==> src/rtl/sap_pkg.sv <==
// Shared opcode constants for the SAP-style controller and anything that
// needs to speak its instruction set (decoder, sequencer, benches).
package sap_pkg;

  localparam logic [3:0] OP_LDA = 4'b0000;
  localparam logic [3:0] OP_ADD = 4'b0001;
  localparam logic [3:0] OP_SUB = 4'b0010;
  localparam logic [3:0] OP_OUT = 4'b1110;
  localparam logic [3:0] OP_HLT = 4'b1111;

endpackage

==> src/rtl/instruction_decoder.sv <==
// Opcode decoder for the SAP controller: zero-latency decode of the
// instruction-register opcode nibble, plus a sticky halt flop and a sticky
// "illegal opcode seen" flop. Once halted, every decode is suppressed and the
// clock gate is held off until clr.
module instruction_decoder #(
  parameter logic [3:0] OP_LDA = sap_pkg::OP_LDA,
  parameter logic [3:0] OP_ADD = sap_pkg::OP_ADD,
  parameter logic [3:0] OP_SUB = sap_pkg::OP_SUB,
  parameter logic [3:0] OP_OUT = sap_pkg::OP_OUT,
  parameter logic [3:0] OP_HLT = sap_pkg::OP_HLT
) (
  input  logic       clk,
  input  logic       clr,
  input  logic [3:0] op_code,
  output logic       lda,
  output logic       add,
  output logic       sub,
  output logic       out,
  output logic       low_halt,
  output logic       illegal,
  output logic       halted,
  output logic       err_seen
);

  logic haltedQ, haltedD;
  logic errSeenQ, errSeenD;

  // Decode the opcode; a priority chain keeps the strobes one-hot even if
  // the parameters are overridden with colliding values.
  always_comb begin
    lda      = 1'b0;
    add      = 1'b0;
    sub      = 1'b0;
    out      = 1'b0;
    illegal  = 1'b0;
    low_halt = 1'b1;
    if (haltedQ || (op_code == OP_HLT)) begin
      low_halt = 1'b0;
    end
    if (!haltedQ) begin
      if (op_code == OP_LDA) begin
        lda = 1'b1;
      end else if (op_code == OP_ADD) begin
        add = 1'b1;
      end else if (op_code == OP_SUB) begin
        sub = 1'b1;
      end else if (op_code == OP_OUT) begin
        out = 1'b1;
      end else if (op_code != OP_HLT) begin
        illegal = 1'b1;
      end
    end
  end

  // Next-state for the sticky flags: they only ever set, clr clears them.
  always_comb begin
    haltedD  = haltedQ || (op_code == OP_HLT);
    errSeenD = errSeenQ || illegal;
  end

  // Sticky halt and error flops; clr releases them without waiting for clk.
  always_ff @(posedge clk or posedge clr) begin
    if (clr) begin
      haltedQ  <= 1'b0;
      errSeenQ <= 1'b0;
    end else begin
      haltedQ  <= haltedD;
      errSeenQ <= errSeenD;
    end
  end

  assign halted   = haltedQ;
  assign err_seen = errSeenQ;

endmodule

==> config.mk <==
export PLATFORM = asap7
export DESIGN_NAME = instruction_decoder
export DESIGN_NICKNAME = d
export VERILOG_FILES = /design/src/rtl/sap_pkg.sv /design/src/rtl/instruction_decoder.sv
export SDC_FILE = /design/constraint.sdc
export NUM_CORES = 1
export LEC_CHECK = 0
export BUFFER_PORTS_ARGS = -buffer_cell BUFx2_ASAP7_75t_R
export CAP_MARGIN = 40
export CORE_AREA = 3 3 7.1 7.3
export CORNER = WC
export CTS_BUF_LIST = BUFx4_ASAP7_75t_R BUFx8_ASAP7_75t_R BUFx16f_ASAP7_75t_R
export DETAILED_ROUTE_END_ITERATION = 7
export DIE_AREA = 0 0 10.1 10.3
export PLACE_DENSITY_LB_ADDON = 0.12
export SLEW_MARGIN = 10
export SYNTH_ARGS = -nofsm -noshare
export SYNTH_HDL_FRONTEND = slang
export SYNTH_SLANG_ARGS = --single-unit
==> constraint.sdc <==
# times in ps, capacitances in fF
create_clock -name clk -period 206 [get_ports clk]
set_input_delay 10.3 -clock clk [delete_from_list [all_inputs] [get_ports clk]]
set_output_delay 10.3 -clock clk [all_outputs]
set_load 0.5 [all_outputs]
==> asap7_excerpts/config.mk <==
# From asap7/config.mk (excerpt)
# A value set with ?= is a default, which the design's own settings replace.
export DONT_USE_CELLS          = *x1p*_ASAP7* *xp*_ASAP7*
export DONT_USE_CELLS          += SDF* ICG*
export IO_PLACER_H             ?= M4
export IO_PLACER_V             ?= M5
export MIN_ROUTING_LAYER       ?= M2
export MIN_CLK_ROUTING_LAYER   ?= M4
export MAX_ROUTING_LAYER       ?= M7
==> asap7_excerpts/tech.lef <==
# From asap7/lef/asap7_tech_1x_201209.lef (excerpt)
LAYER M2
  TYPE ROUTING ;
  DIRECTION HORIZONTAL ;
  WIDTH 0.018 ;
  PITCH 0.045 0.036 ;
END M2
LAYER M3
  TYPE ROUTING ;
  DIRECTION VERTICAL ;
  PITCH 0.036 ;
  WIDTH 0.018 ;
END M3
LAYER M4
  TYPE ROUTING ;
  DIRECTION HORIZONTAL ;
  PITCH 0.048 ;
  WIDTH 0.024 ;
END M4
LAYER M5
  TYPE ROUTING ;
  DIRECTION VERTICAL ;
  PITCH 0.048 ;
  WIDTH 0.024 ;
END M5
LAYER M6
  TYPE ROUTING ;
  DIRECTION HORIZONTAL ;
  PITCH 0.064 ;
  WIDTH 0.032 ;
END M6
LAYER M7
  TYPE ROUTING ;
  DIRECTION VERTICAL ;
  PITCH 0.064 ;
  WIDTH 0.032 ;
  TYPE ROUTING ;
  DIRECTION VERTICAL ;
END M7
# From asap7/lef/asap7sc7p5t_28_R_1x_220121a.lef (excerpt)
SITE asap7sc7p5t
  CLASS CORE ;
  SIZE 0.054 BY 0.270 ;
END asap7sc7p5t
==> asap7_excerpts/setRC.tcl <==
# From asap7/setRC.tcl (excerpt)
# Resistance in kohm and capacitance in fF, per um of wire. Final timing uses extracted values instead.
set_layer_rc -layer M2 -resistance 4.62311E-02 -capacitance 1.84542E-01
set_layer_rc -layer M3 -resistance 3.63251E-02 -capacitance 1.53955E-01
set_layer_rc -layer M4 -resistance 2.03083E-02 -capacitance 1.89434E-01
set_layer_rc -layer M5 -resistance 1.93005E-02 -capacitance 1.71593E-01
set_layer_rc -layer M6 -resistance 1.18619E-02 -capacitance 1.76146E-01
set_layer_rc -layer M7 -resistance 1.25311E-02 -capacitance 1.47030E-01
set_wire_rc -signal -resistance 3.23151E-02 -capacitance 1.73323E-01
set_wire_rc -clock -resistance 5.13971E-02 -capacitance 1.44549E-01
==> asap7_excerpts/cells.lib <==
/* Parts of the Liberty data used for synthesis and timing (excerpt, values as in the source). It
   holds, for a selection of cell families, the type with the most total area after synthesis of run
   1. It also covers part of the worst setup path after synthesis of run 1. Some of that path's arcs
   have their delay table, in full. Units and nominal conditions, the same in each file, are given
   once. Everything else is left out. */
/* asap7/lib/NLDM/asap7sc7p5t_AO_RVT_SS_nldm_211120.lib.gz */
library (asap7sc7p5t_AO_RVT_SS_nldm_211120) {
  delay_model : table_lookup;
  capacitive_load_unit (1,ff);
  leakage_power_unit : "1pW";
  time_unit : "1ps";
  voltage_unit : "1V";
  nom_temperature : 100;
  nom_voltage : 0.63;
  operating_conditions (PVT_0P63V_100C) {
    process : 1;
    temperature : 100;
    voltage : 0.63;
  }
  cell (AO211x2_ASAP7_75t_R) {
    area : 0.23328;
    leakage_power () {
      value : 2513.79;
    }
    pin (Y) {
      direction : output;
      function : "(A1 * A2) + (B) + (C)";
      max_capacitance : 92.16;
    }
    pin (A1) {
      direction : input;
      capacitance : 0.843544;
    }
    pin (A2) {
      direction : input;
      capacitance : 0.793978;
    }
    pin (B) {
      direction : input;
      capacitance : 0.768002;
    }
    pin (C) {
      direction : input;
      capacitance : 0.807729;
    }
  }
}
/* asap7/lib/NLDM/asap7sc7p5t_INVBUF_RVT_SS_nldm_220122.lib.gz */
library (asap7sc7p5t_INVBUF_RVT_SS_nldm_211120) {
  lu_table_template (delay_template_7x7_x1) {
    variable_1 : input_net_transition;
    variable_2 : total_output_net_capacitance;
  }
  cell (BUFx6f_ASAP7_75t_R) {
    area : 0.1458;
    pin (Y) {
      direction : output;
      function : "A";
      max_capacitance : 184.32;
      timing () {
        related_pin : "A";
        timing_sense : positive_unate;
        timing_type : combinational;
        cell_rise (delay_template_7x7_x1) {
          index_1 ("5, 10, 20, 40, 80, 160, 320");
          index_2 ("2.88, 5.76, 11.52, 23.04, 46.08, 92.16, 184.32");
          values ( \
            "20.5335, 24.3213, 31.0418, 43.7513, 68.6791, 118.332, 217.476", \
            "22.4354, 26.2877, 32.9521, 45.683, 70.6435, 120.283, 219.439", \
            "26.0903, 29.8465, 36.5101, 49.2132, 74.2049, 123.891, 223.056", \
            "32.6793, 36.4116, 43.1712, 55.8653, 80.8319, 130.511, 229.672", \
            "41.9632, 45.89, 52.7456, 65.4894, 90.5078, 140.126, 239.295", \
            "55.0518, 59.2984, 66.3618, 79.146, 104.113, 153.693, 252.871", \
            "72.2747, 77.3622, 84.9622, 97.9026, 122.668, 172.183, 271.924" \
          );
        }
      }
    }
    pin (A) {
      direction : input;
      capacitance : 1.11924;
    }
  }
  cell (INVx1_ASAP7_75t_R) {
    area : 0.04374;
    leakage_power () {
      value : 707.158;
    }
    pin (Y) {
      direction : output;
      function : "!A";
      max_capacitance : 46.08;
    }
    pin (A) {
      direction : input;
      capacitance : 0.578766;
    }
  }
}
/* asap7/lib/NLDM/asap7sc7p5t_SEQ_RVT_SS_nldm_220123.lib */
library (asap7sc7p5t_SEQ_RVT_SS_nldm_220123) {
  lu_table_template (delay_template_7x7) {
    variable_1 : input_net_transition;
    variable_2 : total_output_net_capacitance;
  }
  cell (DFFASRHQNx1_ASAP7_75t_R) {
    area : 0.37908;
    leakage_power () {
      value : 4004.39;
    }
    pin (QN) {
      direction : output;
      function : "IQN";
      max_capacitance : 46.08;
      timing () {
        related_pin : "CLK";
        timing_sense : non_unate;
        timing_type : rising_edge;
        cell_rise (delay_template_7x7) {
          index_1 ("5, 10, 20, 40, 80, 160, 320");
          index_2 ("0.72, 1.44, 2.88, 5.76, 11.52, 23.04, 46.08");
          values ( \
            "75.4111, 83.5419, 97.0244, 119.339, 158.132, 232.379, 380.235", \
            "77.2531, 85.3986, 98.8772, 121.191, 159.987, 234.236, 382.081", \
            "80.9714, 89.1247, 102.605, 124.919, 163.711, 237.961, 385.814", \
            "87.9139, 96.0466, 109.524, 131.846, 170.7, 245.036, 392.446", \
            "98.813, 106.946, 120.426, 142.748, 181.592, 255.913, 403.476", \
            "114.235, 122.371, 135.837, 158.144, 196.988, 271.286, 418.959", \
            "135.732, 143.872, 157.338, 179.663, 218.5, 292.651, 440.443" \
          );
        }
      }
    }
    pin (CLK) {
      direction : input;
      capacitance : 0.433982;
    }
    pin (D) {
      direction : input;
      capacitance : 0.527811;
    }
    pin (RESETN) {
      direction : input;
      capacitance : 0.704025;
    }
    pin (SETN) {
      direction : input;
      capacitance : 1.02641;
    }
    ff (IQN,IQNN) {
      clear : "!SETN";
      clocked_on : "CLK";
      next_state : "!D";
      preset : "!RESETN";
    }
  }
}
* After elaboration in Yosys (flattened, before gate mapping)
Index checks and enable logic that the tools add are counted.
W data, S select, Z words.
** Storage, ports and cells
- Bits in registers :: 2
- Input port bits :: 6
- Output and inout bits :: 8
- Logic and storage cells :: 31
** Cells by class
- Equality and inequality tests :: 5
- Muxes and demuxes :: 21
- Reduce and logical (&&, ||, !) cells :: 3
** Operators by type and width (number)
- $mux W1 :: 21
- $eq A4 B4 Y1 const B :: 2
- $eq A4 B1 Y1 const B :: 1
- $eq A4 B2 Y1 const B :: 1
- $logic_not A4 Y1 :: 1
- $ne A4 B4 Y1 const B :: 1
- $logic_or A1 B1 Y1 :: 2

* Logic depth before layout (Yosys ltp)
Gate-level depths: netlist of run 1.
- Depth in word-level cells :: 8
- Depth in mapped cells :: 2

* Least setup slack after synthesis of run 1
OpenSTA, ideal clock, no wires.
- Kind :: register -> output
- Start :: reg haltedQ, in the netlist halted
- End :: out out
- Data arrival time :: 173.8 ps
- Data required time :: 195.7 ps
- Path slack :: 21.9 ps
- Cell stages (with the launch flop) :: 3
- Path buffers :: 1
- Path through :: DFFASRHQNx1 -> BUFx6f -> AND5x1
** On the way
- Cells in the longest elaborated chain, start to end :: 1
** Ends and longest elaborated chain
- start, declared :: RTL line instruction_decoder.sv:25 : logic haltedQ, haltedD;
- start signal, assigned :: RTL line instruction_decoder.sv:67 : haltedQ <= haltedD;
- $mux W1 :: RTL line instruction_decoder.sv:40 : if (!haltedQ) begin
- end, declared :: RTL line instruction_decoder.sv:18 : output logic out,
Every way passes these cells.

* Final worst setup path of run 1
- Start :: reg haltedQ, in the netlist halted
- End :: out sub
** On the way
- Cells in the longest elaborated chain, start to end :: 1
** Ends and longest elaborated chain
- $mux W1 :: RTL line instruction_decoder.sv:40
- end, declared :: RTL line instruction_decoder.sv:17 : output logic sub,
Every way passes these cells.

* Use of the excerpt's cells after synthesis of run 1
** Cells by type
- DFFASRHQNx1 :: number 2, total area 0.758 sq um
- AO211x2 :: number 1, total area 0.233 sq um
- INVx1 :: number 5, total area 0.219 sq um
- BUFx6f :: number 1, total area 0.146 sq um
- types not in the excerpt (11) :: number 13, total area 1.458 sq um
- all cells :: number 22, total area 2.814 sq um

* Cell delays on the worst setup path before layout of run 1
OpenSTA, ideal clock, no wires.
** Start of the path
- Kind :: register -> output
- Launch clock arrival :: 0.0 ps
** Arcs
- DFFASRHQNx1 :: timing arc CLK -> QN, edge in and out rise -> rise, input transition 0.0 ps, load capacitance 1.12 fF, cell delay 78.1 ps, arrival at the output 78.1 ps
- BUFx6f :: timing arc A -> Y, edge in and out rise -> rise, input transition 36.4 ps, load capacitance 5.83 fF, cell delay 35.3 ps, arrival at the output 113.4 ps
- AND5x1 :: timing arc E -> Y, edge in and out rise -> rise, input transition 20.6 ps, load capacitance 0.50 fF, cell delay 60.5 ps, arrival at the output 173.8 ps
** At the end point
- Data arrival time :: 173.8 ps
- Data required time :: 195.7 ps
- Path slack :: 21.9 ps

==> flow_summary.ini, run 1 <==
[cells_and_area]
design_area_um2 = 5.817
multi_input_area_um2 = 1.823
drive_gt1_share_pct = 65.22
fin_util_pct = 35.47
syn_to_final_growth_pct = 106.7
layoutNonFillerInstCount = 76
num-fill-cells = 106
fin_nets = 54
seq_area_um2 = 0.7582
diodes = 0

[synthesis]
synth_area_um2 = 2.814
synthCells = 22
synth_top_area_share_pct = 26.94
ys_types = 15
async_flop_share_pct = 100.0
synth_most_common_cell = INVx1
ys_top_cells_by_count = INVx1, AND4x1, DFFASRHQNx1, NAND2x1
syn_area_per_cell_um2 = 0.1279
ys_warn_count = 1
synthFlopType = DFFASRHQNx1
synth-seq-area-share_pct = 26.94
ys_seq_elements = 2
synth_area_leaders = DFFASRHQNx1, AO211x2, AO31x2, INVx1, AND4x1
synth_top_area_cell = DFFASRHQNx1

[worst_hold_path]
hold_end = halted
hold_path_depth = 3
min_from = op_code[3]
hold_class = primary input to flop

[clock_tree]
insertion_delay_ps = 61
cts_tree = built
cts.sinks = 2
clk_path_buf_depth = 2
cts_buffers = 3
cts_root_buf = BUFx4
clkTransAtPathRegs_ps = 13
clock_tree.htree_level_count = 1

[power]
p_leak_uw = 0.08066
ir_drop_mv = 1.950
powerDensity_mw_per_mm2 = 6394
totalPowerFinal_uw = 37.20

[sta]
setup_violations = 8
timing.final.ws_setup_ps = -62.89
drv_slew = 0
tightest_slew_ps = 46.43
slew_headroom_pct = 85.49
min_period_ps = 268.9
skew_ps = 0.4118
rsz0062_at_grt = true
finalHoldViolations = 0
fmaxAchievable_mhz = 3719
fin_crit_sh_pct = 130.5

[critical_path]
crit_fanout = 8
worst_setup_path_end_kind = output pin
ff2ff_setup_slack_ps = -0.2
r2r-end = err_seen
path_cells = BUFx6f -> AND4x2 -> BUFx3
ff2ff_path_depth = 3
worstPathArrival_ps = 259
critPathSlowestCell = DFFASRHQNx1
cp.required_ps = 196
r2r_start = halted
start_kind = flop
slowest_delay_ps = 84
worst-setup-path-type = flop to output pin

[global_routing]
grt_pass1_wl_um = 153
grt_max_degree = 9
gr-usage-m3_pct = 2.043
grt_pass1_vias = 297
top_usage_layer = M3
grt_overflow = 0
grt_usage_pct = 1.264
use_m4_pct = 1.572
grt_use_m2_pct = 1.707

[routing]
ant_nets = 0
detail_route.wl_per_cell_um = 1.289
via_per_inst = 3.855
dr.pass1.iters = 2
finalWirelength_um = 98
route.detailed.drc = 0
drt-initial-drc-count = 3
vias = 293

[flow_run]
drv_cap = 0

[floorplan]
rows = 15
core_area_um2 = 16.40
num_io_pins = 14
chipHeight_um = 10.30
dieArea_um2 = 104.0
start_util_pct = 17.16
die_w_um = 10.10

[place]
gp_congestion = 0.4384
dp_slack_ps = -14.48
hpwlAfterDp_um = 83.80
io_buffers = 13
dp_cells = 66
place_area_um2 = 4.680

[run_status]
status = finished, violations left
violations = setup timing
flip-flops by register name, summed over array words and instances, names as in the netlist:
register  flops
err_seen      1
halted        1
logic make-up (layout without fill, tap and decap cells):
kind of cell | Yosys count | count (layout) | synth area share [%]
buffers and inverters | 6 | 29 | 12.95
other | 1 | 2 | 1.554
and+or+nand+nor | 9 | 9 | 34.20
DFF | 2 | 2 | 26.94
AOI/OAI and AO/OA | 4 | 4 | 24.35
layout make-up:
class | instances | share of cell area [%]
Clock buffer | 3 | 5.263
Multi-Input combinational cell | 13 | 31.33
Timing Repair Buffer | 21 | 30.08
Inverter | 5 | 3.759
Tap cell | 30 | 15.04
Sequential cell | 2 | 13.03
Tie cell | 2 | 1.504
worst max-delay path: cells and delay by family (launching register included):
family                 cells  cell delay (ps)
flip-flops                 1               84
buffers and inverters      2               61
AND/OR/NAND/NOR            1               52
metal layers:
metal | up-vias | share of wire (%) | wire [um]
M1 | 122 | - | -
M2 | 149 | 24 | 24
M3 | 16 | 43 | 42
M4 | 6 | 23 | 23
M5 | 0 | 7.1 | 7
M6 | 0 | 0 | 0
M7 | - | 0 | 0
worst max path at each step:
stage,from,end,slack (ps)
global route,halted,sub,-72
finish,halted,sub,-63
detailed placement,halted,out,-14
floorplan,halted,out,22
global placement,halted,out,-11
CTS,halted,halted,-64
report_power, final:
| group | internal, uW | total, uW | switching (uW) | leakage (uW) |
|---|---|---|---|---|
| sequential | 6.34 | 6.34 | 0 | 0.00489 |
| combinational | 2.47 | 6.12 | 3.58 | 0.0708 |
| clock | 20.2 | 24.7 | 4.55 | 0.00495 |
| total | 29.0 | 37.2 | 8.13 | 0.0807 |
stage by stage:
stage | hold WS, ps | TNS (ps)
floorplan | -8.862 | 0
global placement | 18.21 | -11.39
detailed placement | 18.54 | -15.91
CTS | 3.682 | -410.8
global route | 7.259 | -481.5
finish | 2.582 | -395.8
cell usage in the layout (no fill, tap or decap), types with 2 or more instances in the layout:
cell	instances
INVx1	5
BUFx2	12
BUFx4	3
TIEHIx1	2
DFFASRHQNx1	2
BUFx3	7
NAND2x1	2
AND4x1	2
what timing repair did:
action	4_1_cts	5_1_grt
endpoints found under the setup margin	8	10
endpoints found under the hold margin	3	0
pin swaps	1	0
setup buffers	3	0
resized for setup	9	1
hold buffers	4	0
(Power assumes the default switching activity.)
==> run 2, diff against run 1 <==
Settings changed: HOLD_SLACK_MARGIN set to 6.0.
==> run 2 against run 1 <==
The run still ends with setup timing unresolved. Via count increased by 2.7%. First-iteration DRC count rose by 33%. Clock skew hardly changed. Sequential cell count is the same. Largest cell class is now buffers. Highest routed layer unchanged.
==> flow_summary.ini, run 2 (same netlist as run 1, synthesis figures left out) <==
[global_routing]
grt_overflow = 0
grt_max_degree = 9
grt_pass1_vias = 324
grt_usage_pct = 1.297
grt_pass1_wl_um = 159

[routing]
via_per_inst = 3.810
route.detailed.drc = 0
dr.pass1.iters = 2
finalWirelength_um = 101
vias = 301
drt-initial-drc-count = 4
detail_route.wl_per_cell_um = 1.278
ant_nets = 0

[floorplan]
chipHeight_um = 10.30
rows = 15
die_w_um = 10.10
dieArea_um2 = 104.0
num_io_pins = 14
start_util_pct = 17.16
core_area_um2 = 16.40

[worst_hold_path]
hold_end = err_seen
hold_class = primary input to flop
hold_path_depth = 3
min_from = op_code[3]

[cells_and_area]
diodes = 0
fin_nets = 57
design_area_um2 = 6.036
final_cell_mix = BUFx2, BUFx3, INVx1
drive_gt1_share_pct = 67.35
final_common_cell = BUFx2
syn_to_final_growth_pct = 114.5

[clock_tree]
cts.sinks = 2
clkTransAtPathRegs_ps = 13
cts_tree = built
cts_root_buf = BUFx4
clk_path_buf_depth = 2
clock_tree.htree_level_count = 1
cts_buffers = 3
insertion_delay_ps = 61

[power]
powerDensity_mw_per_mm2 = 6281
totalPowerFinal_uw = 37.91
ir_drop_mv = 2.000
p_leak_uw = 0.08362

[sta]
timing.final.ws_setup_ps = -63.63
setup_violations = 8
min_period_ps = 269.6
drv_slew = 0
fin_crit_sh_pct = 130.9
tightest_slew_ps = 46.58
tns_ps = -401.4
skew_ps = 0.4414
fmaxAchievable_mhz = 3709
finalHoldViolations = 0
slew_headroom_pct = 85.44
rsz0062_at_grt = true

[critical_path]
cp.required_ps = 196
r2r-end = err_seen
crit_fanout = 8
path_cells = BUFx6f -> AND4x2 -> BUFx3
worst_setup_path_end_kind = output pin
worstPathArrival_ps = 259
start_kind = flop
ff2ff_path_depth = 3
critPathSlowestCell = DFFASRHQNx1
ff2ff_setup_slack_ps = -0.6
r2r_start = halted
slowest_delay_ps = 84
worst-setup-path-type = flop to output pin

[place]
io_buffers = 13
dp_slack_ps = -14.48
hpwlAfterDp_um = 83.80
gp_congestion = 0.4384
place_area_um2 = 4.680

[run_status]
status = finished, violations left
violations = setup timing

[flow_run]
drv_cap = 0
run 2: final cells by class:
| class | count | area, um2 |
|---|---|---|
| well taps | 30 | 0.8748 |
| fillers | 104 | 10.37 |
| inverters | 5 | 0.2187 |
| clock buffers | 3 | 0.3062 |
| tie cells | 2 | 0.08748 |
| repair buffers | 24 | 1.968 |
| multi-input cells | 13 | 1.823 |
| flip-flops and latches | 2 | 0.7582 |
run 2: metal layers:
layer	wire [um]	global-route usage, %
M7	0	0
M4	23	1.572
M5	7	1.102
M6	0	0
M2	25	1.707
M3	44	2.184
run 2: worst max-delay path by stage:
stage	from	endpoint	slack, ps	depth (start not counted)
2_1_floorplan	halted	out	22	2
3_3_place_gp	halted	out	-11	3
3_5_place_dp	halted	out	-14	3
4_1_cts	halted	halted	-64	4
5_1_grt	halted	sub	-72	3
6_report	halted	sub	-64	3
run 2: critical path: cells and delay by family, from the launching register on:
kind	cells	cell delay (ps)
buffers and inverters	2	61
AND/OR/NAND/NOR	1	52
flip-flops	1	84
run 2: per-stage QoR:
stage                     cells  utilization [%]  hold slack (ps)
final                        79            36.80            10.43
after global routing         79            36.80            13.63
after CTS                    79            36.62            11.10
after detailed placement     66            28.53            18.54
after global placement       66            28.53            18.21
after floorplan              23                -           -8.862
run 2: power breakdown:
| part | internal [uW] | leakage (uW) | switching, uW |
|---|---|---|---|
| Sequential | 6.34 | 0.00489 | 0 |
| Combinational | 3.02 | 0.0738 | 3.77 |
| Clock | 20.2 | 0.00495 | 4.51 |
run 2: what timing repair did:
item,in CTS,in global routing
pin swaps,1,0
resized for setup,9,1
hold buffers,7,0
endpoints found under the setup margin,8,10
setup buffers,3,0
gates cloned,0,0
endpoints found under the hold margin,3,0
==> run 3, diff against run 2 <==
Settings changed: BUFFER_PORTS_ARGS -buffer_cell BUFx2_ASAP7_75t_R to not set, DONT_BUFFER_PORTS set to 1.
==> run 3 against run 2 <==
The flow still finishes with violations (setup timing). Fmax is 11% higher. Clock power hardly changed. Sequential share of layout area is 2.0 points higher. Power is 2.5% lower. Critical path type unchanged. Largest power group unchanged.
==> flow_summary.ini, run 3 (same netlist as run 1, synthesis figures left out) <==
[cells_and_area]
fin_nets = 47
diodes = 0
final_cell_mix = BUFx2, INVx1, BUFx4
syn_to_final_growth_pct = 85.49
drive_gt1_share_pct = 61.54
final_common_cell = BUFx2

[global_routing]
grt_usage_pct = 1.277
grt_overflow = 0
grt_max_degree = 9
grt_pass1_wl_um = 147
grt_pass1_vias = 257

[critical_path]
crit_fanout = 8
worstPathArrival_ps = 232
start_kind = flop
slowest_delay_ps = 84
critPathBufInv = 1
cp.required_ps = 196
worst-setup-path-type = flop to output pin
crit_family = flip-flops
path_cells = BUFx6f -> AND4x1
critPathSlowestCell = DFFASRHQNx1
worst_setup_path_end_kind = output pin

[clock_tree]
cts_buffers = 3
cts_tree = built
insertion_delay_ps = 61
cts_root_buf = BUFx4
clkTransAtPathRegs_ps = 13
cts.sinks = 2
clock_tree.htree_level_count = 1
clk_path_buf_depth = 2

[sta]
drv_slew = 0
finalHoldViolations = 0
min_period_ps = 242.2
setup_violations = 8
timing.final.ws_setup_ps = -36.21
holdWs_ps = 9.788
skew_ps = 0.5452
fmaxAchievable_mhz = 4129
rsz0062_at_grt = true
tightest_slew_ps = 41.84
slew_headroom_pct = 86.92
fin_crit_sh_pct = 117.6

[floorplan]
dieArea_um2 = 104.0
chipHeight_um = 10.30
start_util_pct = 17.16
core_area_um2 = 16.40
rows = 15
num_io_pins = 14
die_w_um = 10.10

[run_status]
violations = setup timing
status = finished, violations left

[routing]
drt-initial-drc-count = 0
route.detailed.drc = 0
dr.pass1.iters = 1
finalWirelength_um = 101
ant_nets = 0
detail_route.wl_per_cell_um = 1.464
via_per_inst = 3.913
vias = 270

[flow_run]
drv_cap = 0

[power]
p_leak_uw = 0.05628
totalPowerFinal_uw = 36.95
ir_drop_mv = 1.649
powerDensity_mw_per_mm2 = 7079

[place]
dp_slack_ps = 10.66
hpwlAfterDp_um = 83.40
io_buffers = 0
gp_congestion = 0.4605

[worst_hold_path]
hold_class = primary input to flop
==> run 3: changes by cell type in the layout (fill, tap and decap cells not counted) <==
| cell | previous run | this run |
|---|---|---|
| INVx2 | 0 | 1 |
| INVx1 | 5 | 4 |
| BUFx2 | 15 | 12 |
| BUFx3 | 7 | 0 |
==> run 3: cell type report <==
class | count | area [um2]
inverters | 5 | 0.2333
flip-flops and latches | 2 | 0.7582
tie cells | 2 | 0.08748
clock buffers | 3 | 0.3062
repair buffers | 14 | 1.137
fillers | 94 | 11.18
multi-input cells | 13 | 1.823
well taps | 30 | 0.8748
==> run 3: path summary, 6_finish.rpt <==
| check | startpoint | to | slack [ps] | cells past startpoint |
|---|---|---|---|---|
| max in group asynchronous | clr | halted | 163 | 5 |
| max reg2reg | halted | err_seen | -2 | 3 |
| min in group asynchronous | clr | err_seen | 27 | 5 |
| max | halted | lda | -36 | 2 |
| min | op_code[0] | halted | 10 | 4 |
| min reg2reg | err_seen | err_seen | 96 | 2 |
==> run 3: worst min-delay path, stage by stage <==
cell,delay [ps]
BUFx2,26
NAND2x1,16
BUFx2,27
OAI21x1,12
==> run 3: what timing repair did <==
action                     in CTS  in global routing
hold buffers                   11                  0
pin swaps                       2                  1
setup endpoints to repair       7                  8
setup buffers                   1                  1
resized for setup               4                  0
hold endpoints to repair        4                  0
gates cloned                    0                  0
==> run 3: stage by stage <==
stage               TNS, ps  cells  utilization (%)  instance area (um2)
floorplan                 0     23                -                2.858
global placement          0     53            22.76                3.732
detailed placement        0     53            22.76                3.732
CTS                  -267.9     68            31.38                5.147
global route         -279.3     69            31.82                5.220
finish               -230.0     69            31.82                5.220
==> run 3: report_power, final <==
part	switching, uW	leakage [uW]	internal [uW]
sequential	0	0.00489	6.34
clock	4.62	0.00495	20.2
combinational	2.94	0.0464	2.80
==> run 3: metal layers <==
metal / vias to the layer above / global-route usage, % / part of all wire [%] / wire (um)
M7: - / 0 / 0 / 0
M6: 0 / 0 / 0 / 0
M5: 0 / 1.178 / 7.9 / 8
M4: 6 / 1.847 / 25 / 25
M3: 16 / 1.929 / 39 / 39
M2: 140 / 1.607 / 27 / 27
M1: 108 / - / - / -
